## src/rtl/spi_pkg.sv

```systemverilog
// Shared types and helpers for the SPI frame controller slice.
package spi_pkg;

  typedef enum logic [1:0] {IDLE, SETUP, XFER, HOLD} frame_state_t;

  // Bits needed to index n entries, never less than 1.
  function automatic int clog2_safe(input int n);
    int r;
    r = 1;
    for (int i = 1; i < 31; i++)
      if ((1 << i) < n) r = i + 1;
    return r;
  endfunction

endpackage

```

## src/rtl/spi_sync_fifo.sv

```systemverilog
// Single-clock FIFO with a combinational head read; used as the TX byte buffer.
module spi_sync_fifo
  import spi_pkg::*;
#(
  parameter  int DATA_WIDTH = 8,
  parameter  int DEPTH      = 8,
  localparam int PTR_W      = clog2_safe(DEPTH)
) (
  input  logic                  clk,
  input  logic                  reset,
  input  logic                  wr_en,
  input  logic [DATA_WIDTH-1:0] wr_data,
  output logic                  full,
  input  logic                  rd_en,
  output logic [DATA_WIDTH-1:0] rd_data,
  output logic                  empty,
  output logic [PTR_W:0]        count
);

  logic [DATA_WIDTH-1:0] mem [DEPTH];
  logic [PTR_W-1:0]      wr_ptr, rd_ptr;
  logic                  do_wr, do_rd;

  assign empty   = (count == '0);
  assign full    = (count == (PTR_W+1)'(DEPTH));
  assign rd_data = mem[rd_ptr];

  // A read frees a slot in the same cycle, so a full FIFO may take a write alongside it.
  assign do_rd = rd_en && !empty;
  assign do_wr = wr_en && (!full || do_rd);

  always_ff @(posedge clk) begin
    if (do_wr) mem[wr_ptr] <= wr_data;
  end

  always_ff @(posedge clk) begin
    if (reset) begin
      wr_ptr <= '0;
      rd_ptr <= '0;
      count  <= '0;
    end else begin
      if (do_wr) wr_ptr <= wr_ptr + 1'b1;
      if (do_rd) rd_ptr <= rd_ptr + 1'b1;
      case ({do_wr, do_rd})
        2'b10:   count <= count + 1'b1;
        2'b01:   count <= count - 1'b1;
        default: count <= count;
      endcase
    end
  end

endmodule

```

## src/rtl/spi_frame_ctrl.sv

```systemverilog
// Frame controller in front of the SPI master core: TX FIFO, slave select timing, RX return.
// Define SPI_RX_OVERRUN_EN to add the sticky o_rx_overrun flag.
module spi_frame_ctrl
  import spi_pkg::*;
#(
  parameter int DATA_WIDTH   = 8,
  parameter int FIFO_DEPTH   = 8,
  parameter int LEN_WIDTH    = 8,
  parameter int SS_SETUP_CYC = 4,
  parameter int SS_HOLD_CYC  = 4
) (
  input  logic                  clk,
  input  logic                  reset,
  input  logic [DATA_WIDTH-1:0] i_tx_data,
  input  logic                  i_tx_valid,
  output logic                  o_tx_ready,
  input  logic                  i_start,
  input  logic [LEN_WIDTH-1:0]  i_len,
  output logic                  o_busy,
  output logic                  o_ss_n,
  output logic [DATA_WIDTH-1:0] o_spi_data,
  output logic                  o_spi_valid,
  input  logic                  i_spi_ready,
  input  logic                  i_spi_done,
  input  logic [DATA_WIDTH-1:0] i_spi_rx_data,
  output logic [DATA_WIDTH-1:0] o_rx_data,
  output logic                  o_rx_valid,
  input  logic                  i_rx_ready,
  output logic                  o_frame_done
`ifdef SPI_RX_OVERRUN_EN
  ,
  output logic                  o_rx_overrun
`endif
);

  localparam int PTR_W = clog2_safe(FIFO_DEPTH);
  localparam int TMR_W = clog2_safe((SS_SETUP_CYC > SS_HOLD_CYC) ? SS_SETUP_CYC : SS_HOLD_CYC);

  frame_state_t         state, state_nxt;
  logic [TMR_W-1:0]     timer, timer_nxt;
  logic [LEN_WIDTH-1:0] len_rem, len_rem_nxt;
  logic [LEN_WIDTH-1:0] len_cap, issued;
  logic                 start_ok, frame_done_q;
  logic                 fifo_wr, fifo_rd, fifo_full, fifo_empty;
  logic [PTR_W:0]       fifo_cnt_unused;

  assign fifo_wr = i_tx_valid && o_tx_ready;
  assign fifo_rd = o_spi_valid && i_spi_ready;

  spi_sync_fifo #(.DATA_WIDTH(DATA_WIDTH), .DEPTH(FIFO_DEPTH)) u_fifo (
    .clk     (clk),
    .reset   (reset),
    .wr_en   (fifo_wr),
    .wr_data (i_tx_data),
    .full    (fifo_full),
    .rd_en   (fifo_rd),
    .rd_data (o_spi_data),
    .empty   (fifo_empty),
    .count   (fifo_cnt_unused)
  );

  assign start_ok     = (state == IDLE) && i_start && (i_len != '0);
  assign o_tx_ready   = !fifo_full;
  assign o_busy       = (state != IDLE);
  assign o_ss_n       = (state == IDLE);
  assign o_frame_done = frame_done_q;
  // Offers are bounded by the issued count, so surplus FIFO bytes wait for the next frame.
  assign o_spi_valid  = (state == XFER) && !fifo_empty && (issued < len_cap);

  always_ff @(posedge clk) begin
    if (reset) begin
      state        <= IDLE;
      timer        <= '0;
      len_rem      <= '0;
      frame_done_q <= 1'b0;
    end else begin
      state        <= state_nxt;
      timer        <= timer_nxt;
      len_rem      <= len_rem_nxt;
      frame_done_q <= (state == HOLD) && (timer == '0);
    end
  end

  always_comb begin
    state_nxt   = state;
    timer_nxt   = timer;
    len_rem_nxt = len_rem;
    case (state)
      IDLE: if (start_ok) begin
        state_nxt   = SETUP;
        timer_nxt   = TMR_W'(SS_SETUP_CYC - 1);
        len_rem_nxt = i_len;
      end
      SETUP: begin
        if (timer == '0) state_nxt = XFER;
        else             timer_nxt = timer - 1'b1;
      end
      XFER: if (i_spi_done) begin
        len_rem_nxt = len_rem - 1'b1;
        if (len_rem == LEN_WIDTH'(1)) begin
          state_nxt = HOLD;
          timer_nxt = TMR_W'(SS_HOLD_CYC - 1);
        end
      end
      HOLD: begin
        if (timer == '0) state_nxt = IDLE;
        else             timer_nxt = timer - 1'b1;
      end
      default: state_nxt = IDLE;
    endcase
  end

  always_ff @(posedge clk) begin
    if (reset) begin
      issued  <= '0;
      len_cap <= '0;
    end else if (start_ok) begin
      issued  <= '0;
      len_cap <= i_len;
    end else if (fifo_rd) begin
      issued  <= issued + 1'b1;
    end
  end

  // RX capture runs in every state; a done always lands in the output register.
  always_ff @(posedge clk) begin
    if (reset) begin
      o_rx_data  <= '0;
      o_rx_valid <= 1'b0;
    end else if (i_spi_done) begin
      o_rx_data  <= i_spi_rx_data;
      o_rx_valid <= 1'b1;
    end else if (i_rx_ready) begin
      o_rx_valid <= 1'b0;
    end
  end

`ifdef SPI_RX_OVERRUN_EN
  always_ff @(posedge clk) begin
    if (reset)                                        o_rx_overrun <= 1'b0;
    else if (i_spi_done && o_rx_valid && !i_rx_ready) o_rx_overrun <= 1'b1;
    else if (start_ok)                                o_rx_overrun <= 1'b0;
  end
`endif

endmodule
```

## config.mk

```make
export PLATFORM = asap7
export DESIGN_NAME = spi_frame_ctrl
export DESIGN_NICKNAME = d
export VERILOG_FILES = /design/src/rtl/spi_pkg.sv /design/src/rtl/spi_sync_fifo.sv /design/src/rtl/spi_frame_ctrl.sv
export SDC_FILE = /design/constraint.sdc
export NUM_CORES = 1
export LEC_CHECK = 0
export BUFFER_PORTS_ARGS = -buffer_cell BUFx3_ASAP7_75t_R
export CAP_MARGIN = 20
export CORE_MARGIN = 1
export CORE_UTILIZATION = 35
export CORNER = TC
export CTS_CLUSTER_SIZE = 14
export DETAILED_ROUTE_END_ITERATION = 12
export GPL_ROUTABILITY_DRIVEN = 1
export PLACE_DENSITY = 0.64
export SLEW_MARGIN = 20
export SYNTH_ARGS = -nofsm -noshare
export SYNTH_HDL_FRONTEND = slang
export SYNTH_SLANG_ARGS = --single-unit
```

## constraint.sdc

```tcl
# times in ps, capacitances in fF
create_clock -name clk -period 460 [get_ports clk]
set_clock_uncertainty 15 [all_clocks]
set_input_delay 46 -clock clk [delete_from_list [all_inputs] [get_ports clk]]
set_output_delay 46 -clock clk [all_outputs]
set_load 5 [all_outputs]
```

* Word-level counts from Yosys, hierarchy flattened
Memories as Yosys holds them, arrays and structs flattened. A register that Yosys moved wholly into a read port is not among the register bits.
Index checks and enable logic that the tools add are counted.
** Word-level totals
- Bits in writable memories :: 64
- Memories :: 1
- Flip-flop bits (word level) :: 48
- Word-level logic and storage cells :: 77
- Output and inout bits :: 22
- Input port bits :: 31
** Memory list
- u_fifo.mem :: words 8, bits a word 8, read ports 1, clocked after Yosys merged registers in 1, write ports 1, RTL line spi_sync_fifo.sv:20 : logic [DATA_WIDTH-1:0] mem [DEPTH];
** Cells by class
- Reductions and logical operators :: 25
- Add/subtract/negate cells :: 7
- Equal/unequal tests :: 13
- Multiplexer cells :: 19
- Magnitude comparators :: 1
** Operator list (number)
- two-way mux 8 bit :: 2
- case mux 8 bit (2 select lines) :: 1
- two-way mux 2 bit :: 7
- logical AND 1 bit :: 9
- adder 8 x 1 -> 8 bit (second input constant) :: 1
- == test 8 x 1 -> 1 bit (second input constant) :: 1
- < comparator 8 bit :: 1
- case mux 2 bit (4 select lines) :: 1
- case mux 4 bit (2 select lines) :: 1
- nonzero test 2 bit :: 4
- nonzero test 8 bit :: 1
- subtractor 8 x 1 -> 8 bit (second input constant) :: 1
- adder 3 x 1 -> 3 bit (second input constant) :: 2
- == test 2 bit (second input constant) :: 3
- two-way mux 3 bit :: 2
- != test 2 x 1 -> 1 bit (second input constant) :: 3
- != test 2 bit (second input constant) :: 3
- case mux 2 bit (3 select lines) :: 1
- AND reduction 5 bit :: 1
- adder 4 x 1 -> 4 bit (second input constant) :: 1
- == test 2 x 1 -> 1 bit (second input constant) :: 2
- == test 4 bit (second input constant) :: 1
- zero test 2 bit :: 2
- zero test 4 bit :: 1
- other kinds (8) :: 13

* Logic depth before layout (Yosys ltp)
Gate-level depths: netlist of the first run.
- Depth after elaboration :: 10
- Depth in mapped cells :: 13
- Gate-level depth less buffers :: 12

* Modules after synthesis
From an unflattened synthesis of the first run, not the netlist that was laid out.
** Second synthesis, totals
- Cells, all modules :: 681
- Area, all modules :: 83.398 µm²
** Modules (own cells, without submodules)
- spi_sync_fifo :: area an instance 54.573 µm², sequential area each 22.453 µm², instances 1, cells each 451
- spi_frame_ctrl :: area an instance 28.825 µm², sequential area each 11.081 µm², instances 1, cells each 230

* Worst setup path after synthesis of the first run
No wires, ideal clock.
- Path kind :: register -> register
- Start point :: reg len_cap[7]
- End point :: reg u_fifo.count[2]
- Path slack :: 62.6 ps
- Data required time :: 427.1 ps
- Path buffers :: 0
- Cell stages (with the launch flop) :: 13
- Clock period less this slack :: 397.4 ps
- Setup time :: 17.9 ps
- Data arrival time :: 364.5 ps
- Cells stage by stage :: DFFHQNx1 XNOR2x1 OA211x2 OA211x2 AO211x2 OR3x1 INVx1 FAx1 INVx1 NAND2x1 AO21x1 AOI21x1 OA21x2
** Between the ends
- Cells in the longest elaborated chain, start to end :: 8
- Elaborated cells between the ends (all ways) :: 10
- Those cells by class :: 1 x order compare; 2 x eq/ne; 1 x mux; 6 x reduce/logical
** Ends and longest elaborated chain
- start, declared :: RTL line spi_frame_ctrl.sv:42 : logic [LEN_WIDTH-1:0] len_cap, issued;
- start signal, assigned :: RTL line spi_frame_ctrl.sv:119 : len_cap <= i_len;
- < comparator 8 bit * :: RTL line spi_frame_ctrl.sv:68 : assign o_spi_valid = (state == XFER) && !fifo_empty && (issued < len_cap);
- logical AND 1 bit * :: RTL line spi_frame_ctrl.sv:68
- logical AND 1 bit * :: RTL line spi_frame_ctrl.sv:48 : assign fifo_rd = o_spi_valid && i_spi_ready;
- logical AND 1 bit * :: RTL line spi_sync_fifo.sv:29 : assign do_rd = rd_en && !empty;
- logical OR 1 bit :: RTL line spi_sync_fifo.sv:30 : assign do_wr = wr_en && (!full || do_rd);
- logical AND 1 bit :: RTL line spi_sync_fifo.sv:30
- == test 2 x 1 -> 1 bit or == test 2 bit (tied branches) :: RTL line spi_sync_fifo.sv:44 : case ({do_wr, do_rd})
- case mux 4 bit (2 select lines) or nonzero test 2 bit (tied branches)
- end signal, assigned :: RTL line spi_sync_fifo.sv:45 : 2'b10: count <= count + 1'b1;
- end signal, assigned :: RTL line spi_sync_fifo.sv:46 : 2'b01: count <= count - 1'b1;
- end signal, assigned :: RTL line spi_sync_fifo.sv:47 : default: count <= count;
- end, declared :: RTL line spi_sync_fifo.sv:17 : output logic [PTR_W:0] count
Mark *: on every way between the ends. The rest lies on a longest branch, timed or not.
A chain may end at the register's enable or synchronous reset.

==> summary by stage, run 1 <==
Run status
The flow ran to the end, and the final reports show no timing, DRC or antenna violations.

Timing
Subtracting the final worst setup slack from the clock period gives 433 ps. The tightest slew margin relative to the limit is 38.9%. The count of final max-slew check failures came to 0. The achievable frequency is 2310 MHz. The setup TNS is 0 ps. Dividing the final minimum period by the clock period gives 94.1%.

Setup repair after global routing left no endpoint under its margin. The measured slew at the worst slew-check pin is 195 ps. The worst-case hold slack is 5.04 ps. The setup-violating endpoint count in the final report is 0. The count of endpoints failing hold in the final timing report is 0.

Cells and area
The growth of design area from synthesis to finish is 18.2%. The count of antenna diodes in the layout is 0. Once layout is complete, the utilization of the core stands at 42.1%. The final instance area is 93.8 µm². Cells with a size suffix above 1 make up 33.4% of the layout.

The final layout contains 752 nets. The final non-filler cell total is 841.

Critical path
The slowest cell on the critical path is DFFHQNx1. The worst reg2reg path depth is 12. For this run, the slowest stage of the critical path takes 102 ps. The data required time of the critical path is 399 ps. Walking the worst path, the cells encountered are INVx1 > OA211x2 > AO21x1 > OA21x2 > BUFx3. The worst setup path is captured at an output pin. STA puts the critical path data arrival time at 372 ps. Along the worst path, the maximum fanout reaches 15. The critical path class is register to output pin.

STA classifies the critical path startpoint as a register.

Placement
The area of placed instances is 84.7 µm². The routability congestion estimate from global placement is 0.525. The number of I/O port buffers is 52.

The number of cells after detailed placement is 756. The half-perimeter wire length after detailed placement is 1030 µm.

Clock network
The insertion delay of the later-clocked pin in the worst-skew pair is 84 ps. The tree built by TritonCTS fans out to 115 sinks. The TritonCTS clock tree is done. The cell at the root of the clock tree is BUFx4. The clock tree buffer depth is 2. After clock tree synthesis, the clock-pin slew on the worst setup and hold paths is 13 ps. The total CTS buffers is 17. The post-CTS setup buffer count is 0. The number of levels the H-tree was split into is 4.

GRT
The layer with the highest usage after global routing is M2. The total overflow left after global routing is 0. The M2 track demand over resource in global routing is 15.3%. Entering global routing, the biggest net connects 33 pins.

The M4 usage in global routing is 2.67%. In the global route stage, overall resource usage came out at 6.64%. In the global route stage, M3 resource usage came out at 12.8%. The number of global-route vias before repair came to 5346. The first-pass GRT wire length is 2470 µm.

Yosys
The number of instances in the synthesized netlist is 628. After synthesis the cells add up to 79.4 µm². When the netlist entered floorplanning its net count stood at 660.

The average instance area after synthesis is 0.126 µm². Among all flip-flop cells after synthesis, the most frequent one is DFFHQNx1. Of all flip-flops after synthesis, the portion carrying an async set or reset was 0%.

The share of the Yosys chip area taken by registers is 42.3%. In this run, distinct cell masters in the synthesized netlist total 34. The count of yosys warnings during synthesis is 1. Synthesis inferred 115 register bits.

Min path
The worst min-delay path class is input port to register. The cell count of the worst hold path is 4.

Job
Max-cap violations in this run came to 0.

Floorplanning
After floorplanning, the core was sized to cover 223 µm². The die covers 291 µm². The overall die width is 17.1 µm.

The count of pins on the block boundary is 53. Once the floorplan was initialized, standard cells occupied 35.6% of the core. The floorplan has 55 rows. From bottom edge to top edge, the die measures 17.1 µm.

Power and ir drop
The leakage power is 82.0 nW. The ratio of total power to cell area is 10600 nW/µm². The maximum ir drop on the vdd rail is 0.00325 V.

Drt
The routed via count divided by cell count is 6.70. The sum of routed wire length over all layers is 1510 µm. The average wire per standard cell is 1.80 µm. The detailed-routing iteration count for the pre-antenna-repair pass is 4. The detailed router finished its first iteration with 94 violations. The detail route stage leaves a number of antenna-violating nets equal to 0. Across all layers, the routed design uses 5636 vias. After detailed routing, the number of remaining DRC violations is 0.
==> critical path, delay by kind of cell (launching register included) <==
kind | cells | cell delay (ps)
AOI/OAI and AO/OA | 3 | 105
DFF | 1 | 102
buffers and inverters | 2 | 78
==> what timing repair did <==
item	CTS	global route
hold buffers	55	0
resized for setup	0	0
hold endpoints to repair	93	0
==> through the flow <==
stage | power (W) | setup slack, ps
6_report | 0.000996 | 27.1
2_1_floorplan | 0.000628 | 62.6
4_1_cts | 0.00100 | 27.0
3_3_place_gp | 0.000661 | 51.5
5_1_grt | 0.00103 | 13.7
3_5_place_dp | 0.000664 | 45.6
==> cell type report <==
| cell class | count | area (µm²) |
|---|---|---|
| Clock buffer | 29 | 4.99 |
| Clock inverter | 1 | 0.0729 |
| Fill cell | 1052 | 129 |
| Inverter | 69 | 3.02 |
| Multi-Input combinational cell | 407 | 40.1 |
| Sequential cell | 115 | 33.5 |
| Tap cell | 110 | 3.21 |
| Timing Repair Buffer | 110 | 8.88 |
==> placed cells by master (no fill, tap or decap), types with 2 or more instances in the layout <==
cell type / count
DFFHQNx1: 115
AO21x1: 86
INVx1: 69
NOR2x1: 61
NAND2x1: 60
BUFx2: 58
BUFx3: 54
OA211x2: 44
OA21x2: 24
BUFx10: 20
AND3x1: 19
OAI21x1: 17
AND2x2: 17
OR3x1: 16
OR2x2: 11
OR4x1: 8
AND4x1: 7
AOI21x1: 6
BUFx4f: 5
AO22x1: 4
XNOR2x2: 4
XNOR2x1: 3
AND5x1: 3
AOI22x1: 2
AOI211x1: 2
OAI22x1: 2
AO221x1: 2
==> cells in the mapped netlist (2+ instances only) <==
cell        n  area share [%]
DFFHQNx1  115              42
AO21x1     86             9.5
INVx1      69             3.8
NOR2x1     61             6.7
NAND2x1    60             6.6
OA211x2    44             6.5
BUFx2      35             3.2
OA21x2     24             3.1
AND3x1     19             2.1
AND2x2     17             1.9
OAI21x1    17             2.5
OR3x1      16             1.8
OR2x2      11             1.2
OR4x1       8             1.0
AND4x1      7            0.90
AOI21x1     6            0.88
AO22x1      4            0.66
XNOR2x2     4            0.81
AND5x1      3            0.44
XNOR2x1     3            0.66
AO221x1     2            0.37
AOI211x1    2            0.44
AOI22x1     2            0.37
BUFx3       2            0.22
OAI22x1     2            0.37
==> cells by family (layout without fill, tap and decap cells) <==
group	count (synthesis)	in the layout	share of synthesized area, %
DFF	115	115	42.3
xor gates and xnor gates	8	8	1.67
and+or+nand+nor	206	206	23.4
buffers and inverters	106	209	7.24
AOI/OAI and AO/OA	191	191	25.1
adders and majority gates	2	2	0.423
==> power by group <==
part | total (W) | internal, W | switching, W
logic | 0.000231 | 0.000129 | 0.000102
registers | 0.000433 | 0.000388 | 0.0000454
clock network | 0.000331 | 0.000214 | 0.000117
==> routing by layer <==
layer,routed length (µm),up-vias
M1,-,2300
M2,631,3050
M3,736,251
M4,117,35
M5,27,0
M6,0,0
M7,0,-
==> final timing paths <==
path	from	slack, ps	to
max	register	27	o_spi_data[0]
min	i_start	5	timer[1]$_SDFFE_PP0P_
max reg2reg	len_cap[7]$_SDFFE_PP0P_	46	u_fifo.count[2]$_SDFFE_PP0P_
min reg2reg	issued[7]$_SDFFE_PP0P_	46	issued[7]$_SDFFE_PP0P_
==> state kept, by name, indices dropped and copies added, names as in the netlist, 2 cells and up, named ones only <==
signal         cells
u_fifo.mem        64
issued             8
len_cap            8
len_rem            8
o_rx_data          8
u_fifo.count       4
u_fifo.rd_ptr      3
u_fifo.wr_ptr      3
state              2
timer              2
Note: power is estimated with default switching activity, not from simulation.
==> run 2, diff against run 1 <==
PLACE_DENSITY = 0.63   (was 0.64)
SYNTH_HIERARCHICAL = 1   (was unset)
SYNTH_MINIMUM_KEEP_SIZE = 0   (was unset)
==> summary by stage, run 2 <==
Timing
The measured slew at the worst slew-check pin is 154 ps (-41.2 ps). The portion of the clock cycle consumed by the worst path in the final layout is 97.3% (+3.2 points). The achievable frequency came to 2230 MHz (-3.3%).

The tightest slew margin relative to the limit is 51.8% (+13 points). The worst-case hold slack is 7.60 ps (+2.56 ps). The count of final max-slew check failures is 0 (unchanged). Setup repair after global routing left no endpoint under its margin. The setup-violating endpoint count in the final report is 0 (unchanged). The final critical-path required period is 448 ps (+14.9 ps).

The count of endpoints failing hold in the final timing report is 0 (unchanged).

Floorplanning
The overall die width was 17.4 µm (+2.2%). The die area is 304 µm² (+4.4%). The initial core utilization is 35.8% (+0.22 points). The height of the chip is 17.4 µm (+2.2%). The core box area was 233 µm² (+4.4%).

The count of pins on the block boundary is 53 (unchanged). The floorplan row count came to 56 (+1.8%).

Placement
The routability congestion estimate from global placement is 0.542 (+3.3%). The area of placed instances was 89.4 µm² (+5.5%). The number of cells after detailed placement is 823 (+8.9%). The half-perimeter wire length after detailed placement came to 1130 µm (+9.8%). The number of I/O port buffers came to 52 (unchanged).

Drt
The via count was 6155 (+9.2%). The number of violations reported at the end of detailed-routing iteration 0 was 140 (+49%). The sum of routed wire length over all layers was 1720 µm (+14%). The detailed-routing iteration count for the pre-antenna-repair pass is 4 (unchanged). The average wire per standard cell is 1.88 µm (+4.8%). The routed via count divided by cell count is 6.75 (+0.71%). The remaining antenna violation count is 0 (unchanged). The number of remaining DRC errors is 0 (unchanged).

GRT
The number of global-route vias before repair is 5730 (+7.2%). The first-pass GRT wire length is 2740 µm (+11%). The maximum number of pins on one net before global-route repair came to 42 (+27%). The global router's overall resource usage was 6.99% (+0.35 points). The aggregate global routing overflow is 0 (unchanged).

Cells and area
The flip-flop count of the largest register, all copies and words added was 64 (unchanged). Counting flops per register, the top entry is u_fifo/mem. The count of antenna diodes in the layout was 0 (unchanged). The final non-filler cell total is 912 (+8.4%). The final instance area is 98.7 µm² (+5.2%). The growth of design area from synthesis to finish is 18.4%.

The final core utilization is 42.4% (+0.33 points). The most common library cell in the layout ignoring fill and taps is DFFHQNx1. In the layout the commonest cells are 114 x DFFHQNx1, 102 x INVx1, 90 x AO21x1.

The number of nets in the layout is 820 (+9.0%). The fraction of final layout cells with drive strength greater than 1 is 33.5% (+0.12 points).

Critical path
Walking the worst path, the cells encountered are XNOR2x1 > OAI21x1 > OR3x1 > AND3x1 > AND2x4 > INVx4 > OR3x1 > INVx1 > FAx1 > INVx1 > OR4x1 > OA211x2 > AO21x2. The maximum single-stage delay on the critical path is 64 ps (-38 ps). The data required time of the critical path is 521 ps (+122 ps). The endpoint identified for the worst register-to-register timing path is u_fifo/count[2]$_SDFFE_PP0P_. The register-to-register setup slack was 12 ps (-34 ps).

The worst setup path is captured at a register. The startpoint of the lowest-slack register-to-register path is len_cap[6]$_SDFFE_PP0P_. The worst-path maximum fanout was 7 (-8). The type of origin of the critical path is a register. The endpoint arrival time on the critical path is 509 ps (+137 ps).

The largest individual stage delay along the critical path comes from the cell DFFHQNx1. The critical path class is register to register. The worst reg2reg path depth is 13 (+1).

Min path
The path class of the tightest hold or removal check is input port to register. The path with the worst hold slack has its endpoint at u_fifo/mem[4][6]$_DFFE_PP_. The cell count of the worst hold path was 4 (unchanged). The startpoint identified for the worst hold timing path is i_tx_data[6].

Yosys
The mapped cell area is 83.4 µm² (+5.0%). The count of yosys warnings during synthesis was 33 (+32). The average instance area after synthesis is 0.123 µm² (-3.0%).

The number of instances in the synthesized netlist is 680 (+8.3%). The post-synth net total came to 712 (+7.9%).

Clock network
The insertion delay of the later-clocked pin in the worst-skew pair is 82 ps (-2 ps). TritonCTS built the clock tree. The cell at the root of the clock tree is BUFx4.

The total CTS buffers was 17 (unchanged). The number of levels the H-tree was split into is 4 (unchanged). The clock slew at the register clock pins of the worst setup and hold paths is 13 ps (about the same). The clock tree buffer depth is 2 (unchanged). The count of clock tree sinks is 115 (unchanged). The total of cells resized after clock tree synthesis is 0 (unchanged).

Run status
The run finished with clean final reports.

Power and ir drop
The maximum ir drop on the vdd rail is 0.00401 V (+23%). The leakage power is 90.2 nW (+9.9%). The ratio of total power to cell area came to 10200 nW/µm² (-3.8%).

Job
The number of max-capacitance violations reported is 0 (unchanged).
[run 2: repair_timing]
action,CTS,global route
endpoints found under the setup margin,0,1
hold buffers,58,0
setup buffers,0,0
hold endpoints to repair,91,0
[run 2: final cells by class]
class,count,area [µm²]
multi-input combinational,426,42.1
inverter,103,4.55
timing repair buffer,125,10.1
clock buffer,30,4.97
tap,112,3.27
clock inverter,1,0.0729
sequential,115,33.5
fill,1153,134
[run 2: worst max-delay path, delay by kind of cell, from the launching register on]
| kind | cells | cell delay (ps) |
|---|---|---|
| simple gates | 5 | 172 |
| compound gates | 3 | 80 |
| flops | 1 | 64 |
| buf+inv | 3 | 43 |
| fa+ha+maj | 1 | 36 |
| xor+xnor | 1 | 31 |
[run 2: routing by layer]
layer	vias to the layer above	routed length, µm	share of wire (%)	GRT usage [%]
M7	-	0	0	0
M6	0	0	0	0
M5	0	26	1.5	1.43
M4	37	143	8.3	2.74
M3	283	838	49	13.8
M2	3309	711	41	16.2
M1	2526	-	-	-
[run 2: how the worst max path moves through the flow]
| stage | endpoint | startpoint | slack [ps] | cells after the start |
|---|---|---|---|---|
| global placement | u_fifo/count[2]$_SDFFE_PP0P_ | len_cap[6]$_SDFFE_PP0P_ | 21 | 13 |
| floorplan | u_fifo/count[2]$_SDFFE_PP0P_ | len_cap[6]$_SDFFE_PP0P_ | -5 | 15 |
| finish | u_fifo/count[2]$_SDFFE_PP0P_ | len_cap[6]$_SDFFE_PP0P_ | 12 | 13 |
| detailed placement | u_fifo/count[2]$_SDFFE_PP0P_ | len_cap[6]$_SDFFE_PP0P_ | 16 | 13 |
| global route | u_fifo/count[2]$_SDFFE_PP0P_ | len_cap[6]$_SDFFE_PP0P_ | 0.6 | 13 |
| CTS | u_fifo/count[2]$_SDFFE_PP0P_ | len_cap[6]$_SDFFE_PP0P_ | 11 | 13 |
[run 2: power by group]
group	leakage (nW)	switching, W	internal [W]
registers	25.8	0.0000285	0.000371
logic	57.2	0.000140	0.000139
clock network	7.12	0.000118	0.000211
[run 2: per-stage QoR]
| stage | TNS (ps) | worst slack, ps | power, W |
|---|---|---|---|
| global route | 0 | 0.621 | 0.00104 |
| detailed placement | 0 | 15.9 | 0.000678 |
| floorplan | -5.27 | -5.27 | 0.000639 |
| finish | 0 | 12.3 | 0.00101 |
| global placement | 0 | 21.2 | 0.000677 |
| CTS | 0 | 11.1 | 0.00101 |
==> run 3, diff against run 2 <==
CTS_CLUSTER_SIZE = 10   (was 14)
PLACE_DENSITY = 0.65   (was 0.63)
clock period = 380 ps   (was 460 ps; I/O delays follow)
==> summary by stage, run 3 (same netlist as run 2, synthesis figures left out) <==
Run status
The run finished, with violations left. The checks that failed: setup timing.

Critical path
The worst register-to-register path begins at issued[6]$_SDFFE_PP0P_. The critical path class is register to register. The type of origin of the critical path is a register. The endpoint arrival time on the critical path is 453 ps (-56 ps). The data required time of the critical path is 440 ps (-81 ps).

The slowest cell on the critical path is DFFHQNx1. The critical path goes through XNOR2x1 > OAI21x1 > OR4x1 > AO21x2 > AND2x4 > INVx4 > OR3x1 > INVx1 > FAx1 > INVx1 > OR4x1 > OA211x2 > AO21x2. The critical path starts at issued[6]$_SDFFE_PP0P_.

The maximum single-stage delay on the critical path is 60 ps (-4 ps). The worst setup path is captured at a register. The worst-path maximum fanout came to 2 (-5).

Cells and area
The final non-filler cell total is 964 (+5.7%). In the layout the commonest cells are 113 x DFFHQNx1, 99 x INVx1, 91 x BUFx3. The register with the most flip-flops in the final layout is u_fifo/mem.

The flip-flop count of the largest register, all copies and words added is 64 (unchanged). The number of nets in the layout is 871 (+6.2%). The number of inserted filler cells in the final layout is 1169 (+1.4%). Leaving out fill and tap cells, the most frequent cell in the layout is DFFHQNx1. The final instance area is 106 µm² (+7.2%). The final core utilization is 45.5% (+3.1 points). The count of antenna diodes in the layout is 0 (unchanged). The area growth from synthesis to layout is 26.9%. The fraction of final layout cells with drive strength greater than 1 is 38.6% (+5.1 points).

Clock network
CTS placed an instance of BUFx4 at the clock tree root. The clock tree buffer depth is 2 (unchanged). The TritonCTS clock tree is done. The clock slew at the register clock pins of the worst setup and hold paths was 14 ps (about the same). The number of levels the H-tree was split into is 4 (unchanged). The total CTS buffers is 17 (unchanged).

The insertion delay of the later-clocked pin in the worst-skew pair is 83 ps (about the same). The count of clock tree sinks is 115 (unchanged).

Floorplanning
The core box area is 233 µm² (unchanged). The floorplan row count is 56 (unchanged). The height of the chip came to 17.4 µm (unchanged). The count of pins on the block boundary is 53 (unchanged). The die area is 304 µm² (unchanged). The overall die width is 17.4 µm (unchanged). The initial core utilization is 35.8% (unchanged).

GRT
The aggregate global routing overflow was 0 (unchanged). The first-pass GRT wire length is 2830 µm (+3.4%). The global router's overall resource usage is 7.25% (+0.26 points).

The number of global-route vias before repair is 5804 (+1.3%). The maximum number of pins on one net before global-route repair came to 42 (unchanged).

Power and ir drop
The portion of total power attributed to combinational logic is 27.2% (-0.5 points). The switching part of the total power was 27.8% (-0.65 points). The maximum ir drop on the vdd rail is 0.00519 V (+29%). The proportion of power drawn by flip-flops and latches is 35.5% (-4.2 points). The design internal power came to 0.000980 W (+36%). The power spent charging and discharging nets is 0.000377 W (+31%).

The share of power burned in the clock network is 37.3% (+4.7 points). The ratio of total power to cell area is 12800 nW/µm² (+26%). The leakage power is 103 nW (+15%).

Drt
The M3 wire length is 913 µm (+8.9%). The number of remaining DRC errors was 0 (unchanged). The remaining antenna violation count came to 0 (unchanged). The M4 wire length is 128 µm (-10%). The length of routed wiring on M2 is 748 µm (+5.2%). The average wire per standard cell is 1.90 µm (+0.71%). The sum of routed wire length over all layers is 1830 µm (+6.5%). The via count was 6401 (+4.0%). The routed via count divided by cell count is 6.64 (-1.6%).

The number of violations reported at the end of detailed-routing iteration 0 is 99 (-29%). The detailed-routing iteration count for the pre-antenna-repair pass is 4 (unchanged).

Min path
The startpoint identified for the worst hold timing path is i_spi_rx_data[0]. In this run the worst hold path is classified as input port to register.

Placement
The routability congestion estimate from global placement came to 0.533 (-1.7%). The half-perimeter wire length after detailed placement is 1140 µm (+0.91%). The number of I/O port buffers was 52 (unchanged). The number of cells after detailed placement was 852 (+3.5%).

The area of placed instances is 92.5 µm² (+3.4%).

Timing
The portion of the clock cycle consumed by the worst path in the final layout is 103% (+6.0 points). The setup TNS is -236 ps (-236 ps). The achievable frequency is 2550 MHz (+14%). The setup-violating endpoint count in the final report is 38 (+38). The count of final max-slew check failures is 0 (unchanged). The worst-case hold slack is 5.62 ps (-1.98 ps). The tightest slew margin relative to the limit is 73.6% (+22 points). The measured slew at the worst slew-check pin is 84.4 ps (-70.0 ps). Setup repair after global routing could not meet its margin everywhere. The count of endpoints failing hold in the final timing report is 0 (unchanged). The final critical-path required period was 393 ps (-55.1 ps). The post-route worst setup slack is -12.7 ps (-24.9 ps).

Job
The number of max-capacitance violations reported is 0 (unchanged).
## run 3: cell count changes in the layout (fill, tap and decap cells not counted), sizes merged
| cell | before | now |
|---|---|---|
| BUF | 155 | 202 |
| INV | 104 | 109 |
## run 3: timing repair
| action | 4_1_cts | 5_1_grt |
|---|---|---|
| pin swaps | 8 | 7 |
| cloned | 0 | 5 |
| endpoints found under the setup margin | 11 | 38 |
| endpoints found under the hold margin | 98 | 4 |
| setup buffers | 1 | 3 |
| gates resized for setup | 2 | 23 |
| hold buffers | 67 | 4 |
## run 3: per-layer routing
| metal | GRT usage (%) | share of wire (%) | vias to the layer above |
|---|---|---|---|
| M7 | 0 | 0 | - |
| M3 | 14.5 | 50 | 287 |
| M6 | 0 | 0 | 0 |
| M1 | - | - | 2628 |
| M2 | 16.8 | 41 | 3435 |
| M5 | 1.85 | 2.2 | 0 |
| M4 | 2.21 | 7.0 | 51 |
## run 3: worst paths after layout
path | end | slack (ps) | cells past startpoint
worst max register to register | u_fifo/count[2]$_SDFFE_PP0P_ | -13 | 13
worst min register to register | u_fifo/wr_ptr[1]$_SDFFE_PP0P_ | 49 | 1
worst max-delay path | u_fifo/count[2]$_SDFFE_PP0P_ | -13 | 13
worst min-delay path | o_rx_data[0]$_SDFFE_PP0P_ | 6 | 4
## run 3: worst max-delay path: cells and delay by family (launching register included)
kind	cells	cell delay, ps
AOI/OAI and AO/OA	4	108
xor gates and xnor gates	1	29
adders and majority gates	1	29
buffers and inverters	3	33
DFF	1	60
and+or+nand+nor	4	112
## run 3: power by group through the flow
stage          registers (W)  clock network (W)  logic [W]
2_1_floorplan       0.000498                  0   0.000277
3_3_place_gp        0.000493                  0   0.000346
3_5_place_dp        0.000493                  0   0.000347
4_1_cts             0.000482           0.000510   0.000363
5_1_grt             0.000485           0.000522   0.000386
6_report            0.000482           0.000506   0.000369
## run 3: cell type report
type | instances | area, µm² | area share [%]
repair buffers | 176 | 15.4 | 14.6
clock buffers | 26 | 6.01 | 5.68
inverters | 103 | 4.61 | 4.36
clock inverters | 6 | 0.496 | 0.469
flip-flops and latches | 115 | 33.6 | 31.7
well taps | 112 | 3.27 | 3.09
multi-input cells | 426 | 42.4 | 40.1
## run 3: through the flow
step	power, W	setup WS, ps
5_1_grt	0.00139	-26.5
3_5_place_dp	0.000840	-20.7
6_report	0.00136	-12.7
4_1_cts	0.00135	-10.4
2_1_floorplan	0.000774	-85.3
3_3_place_gp	0.000838	-17.6
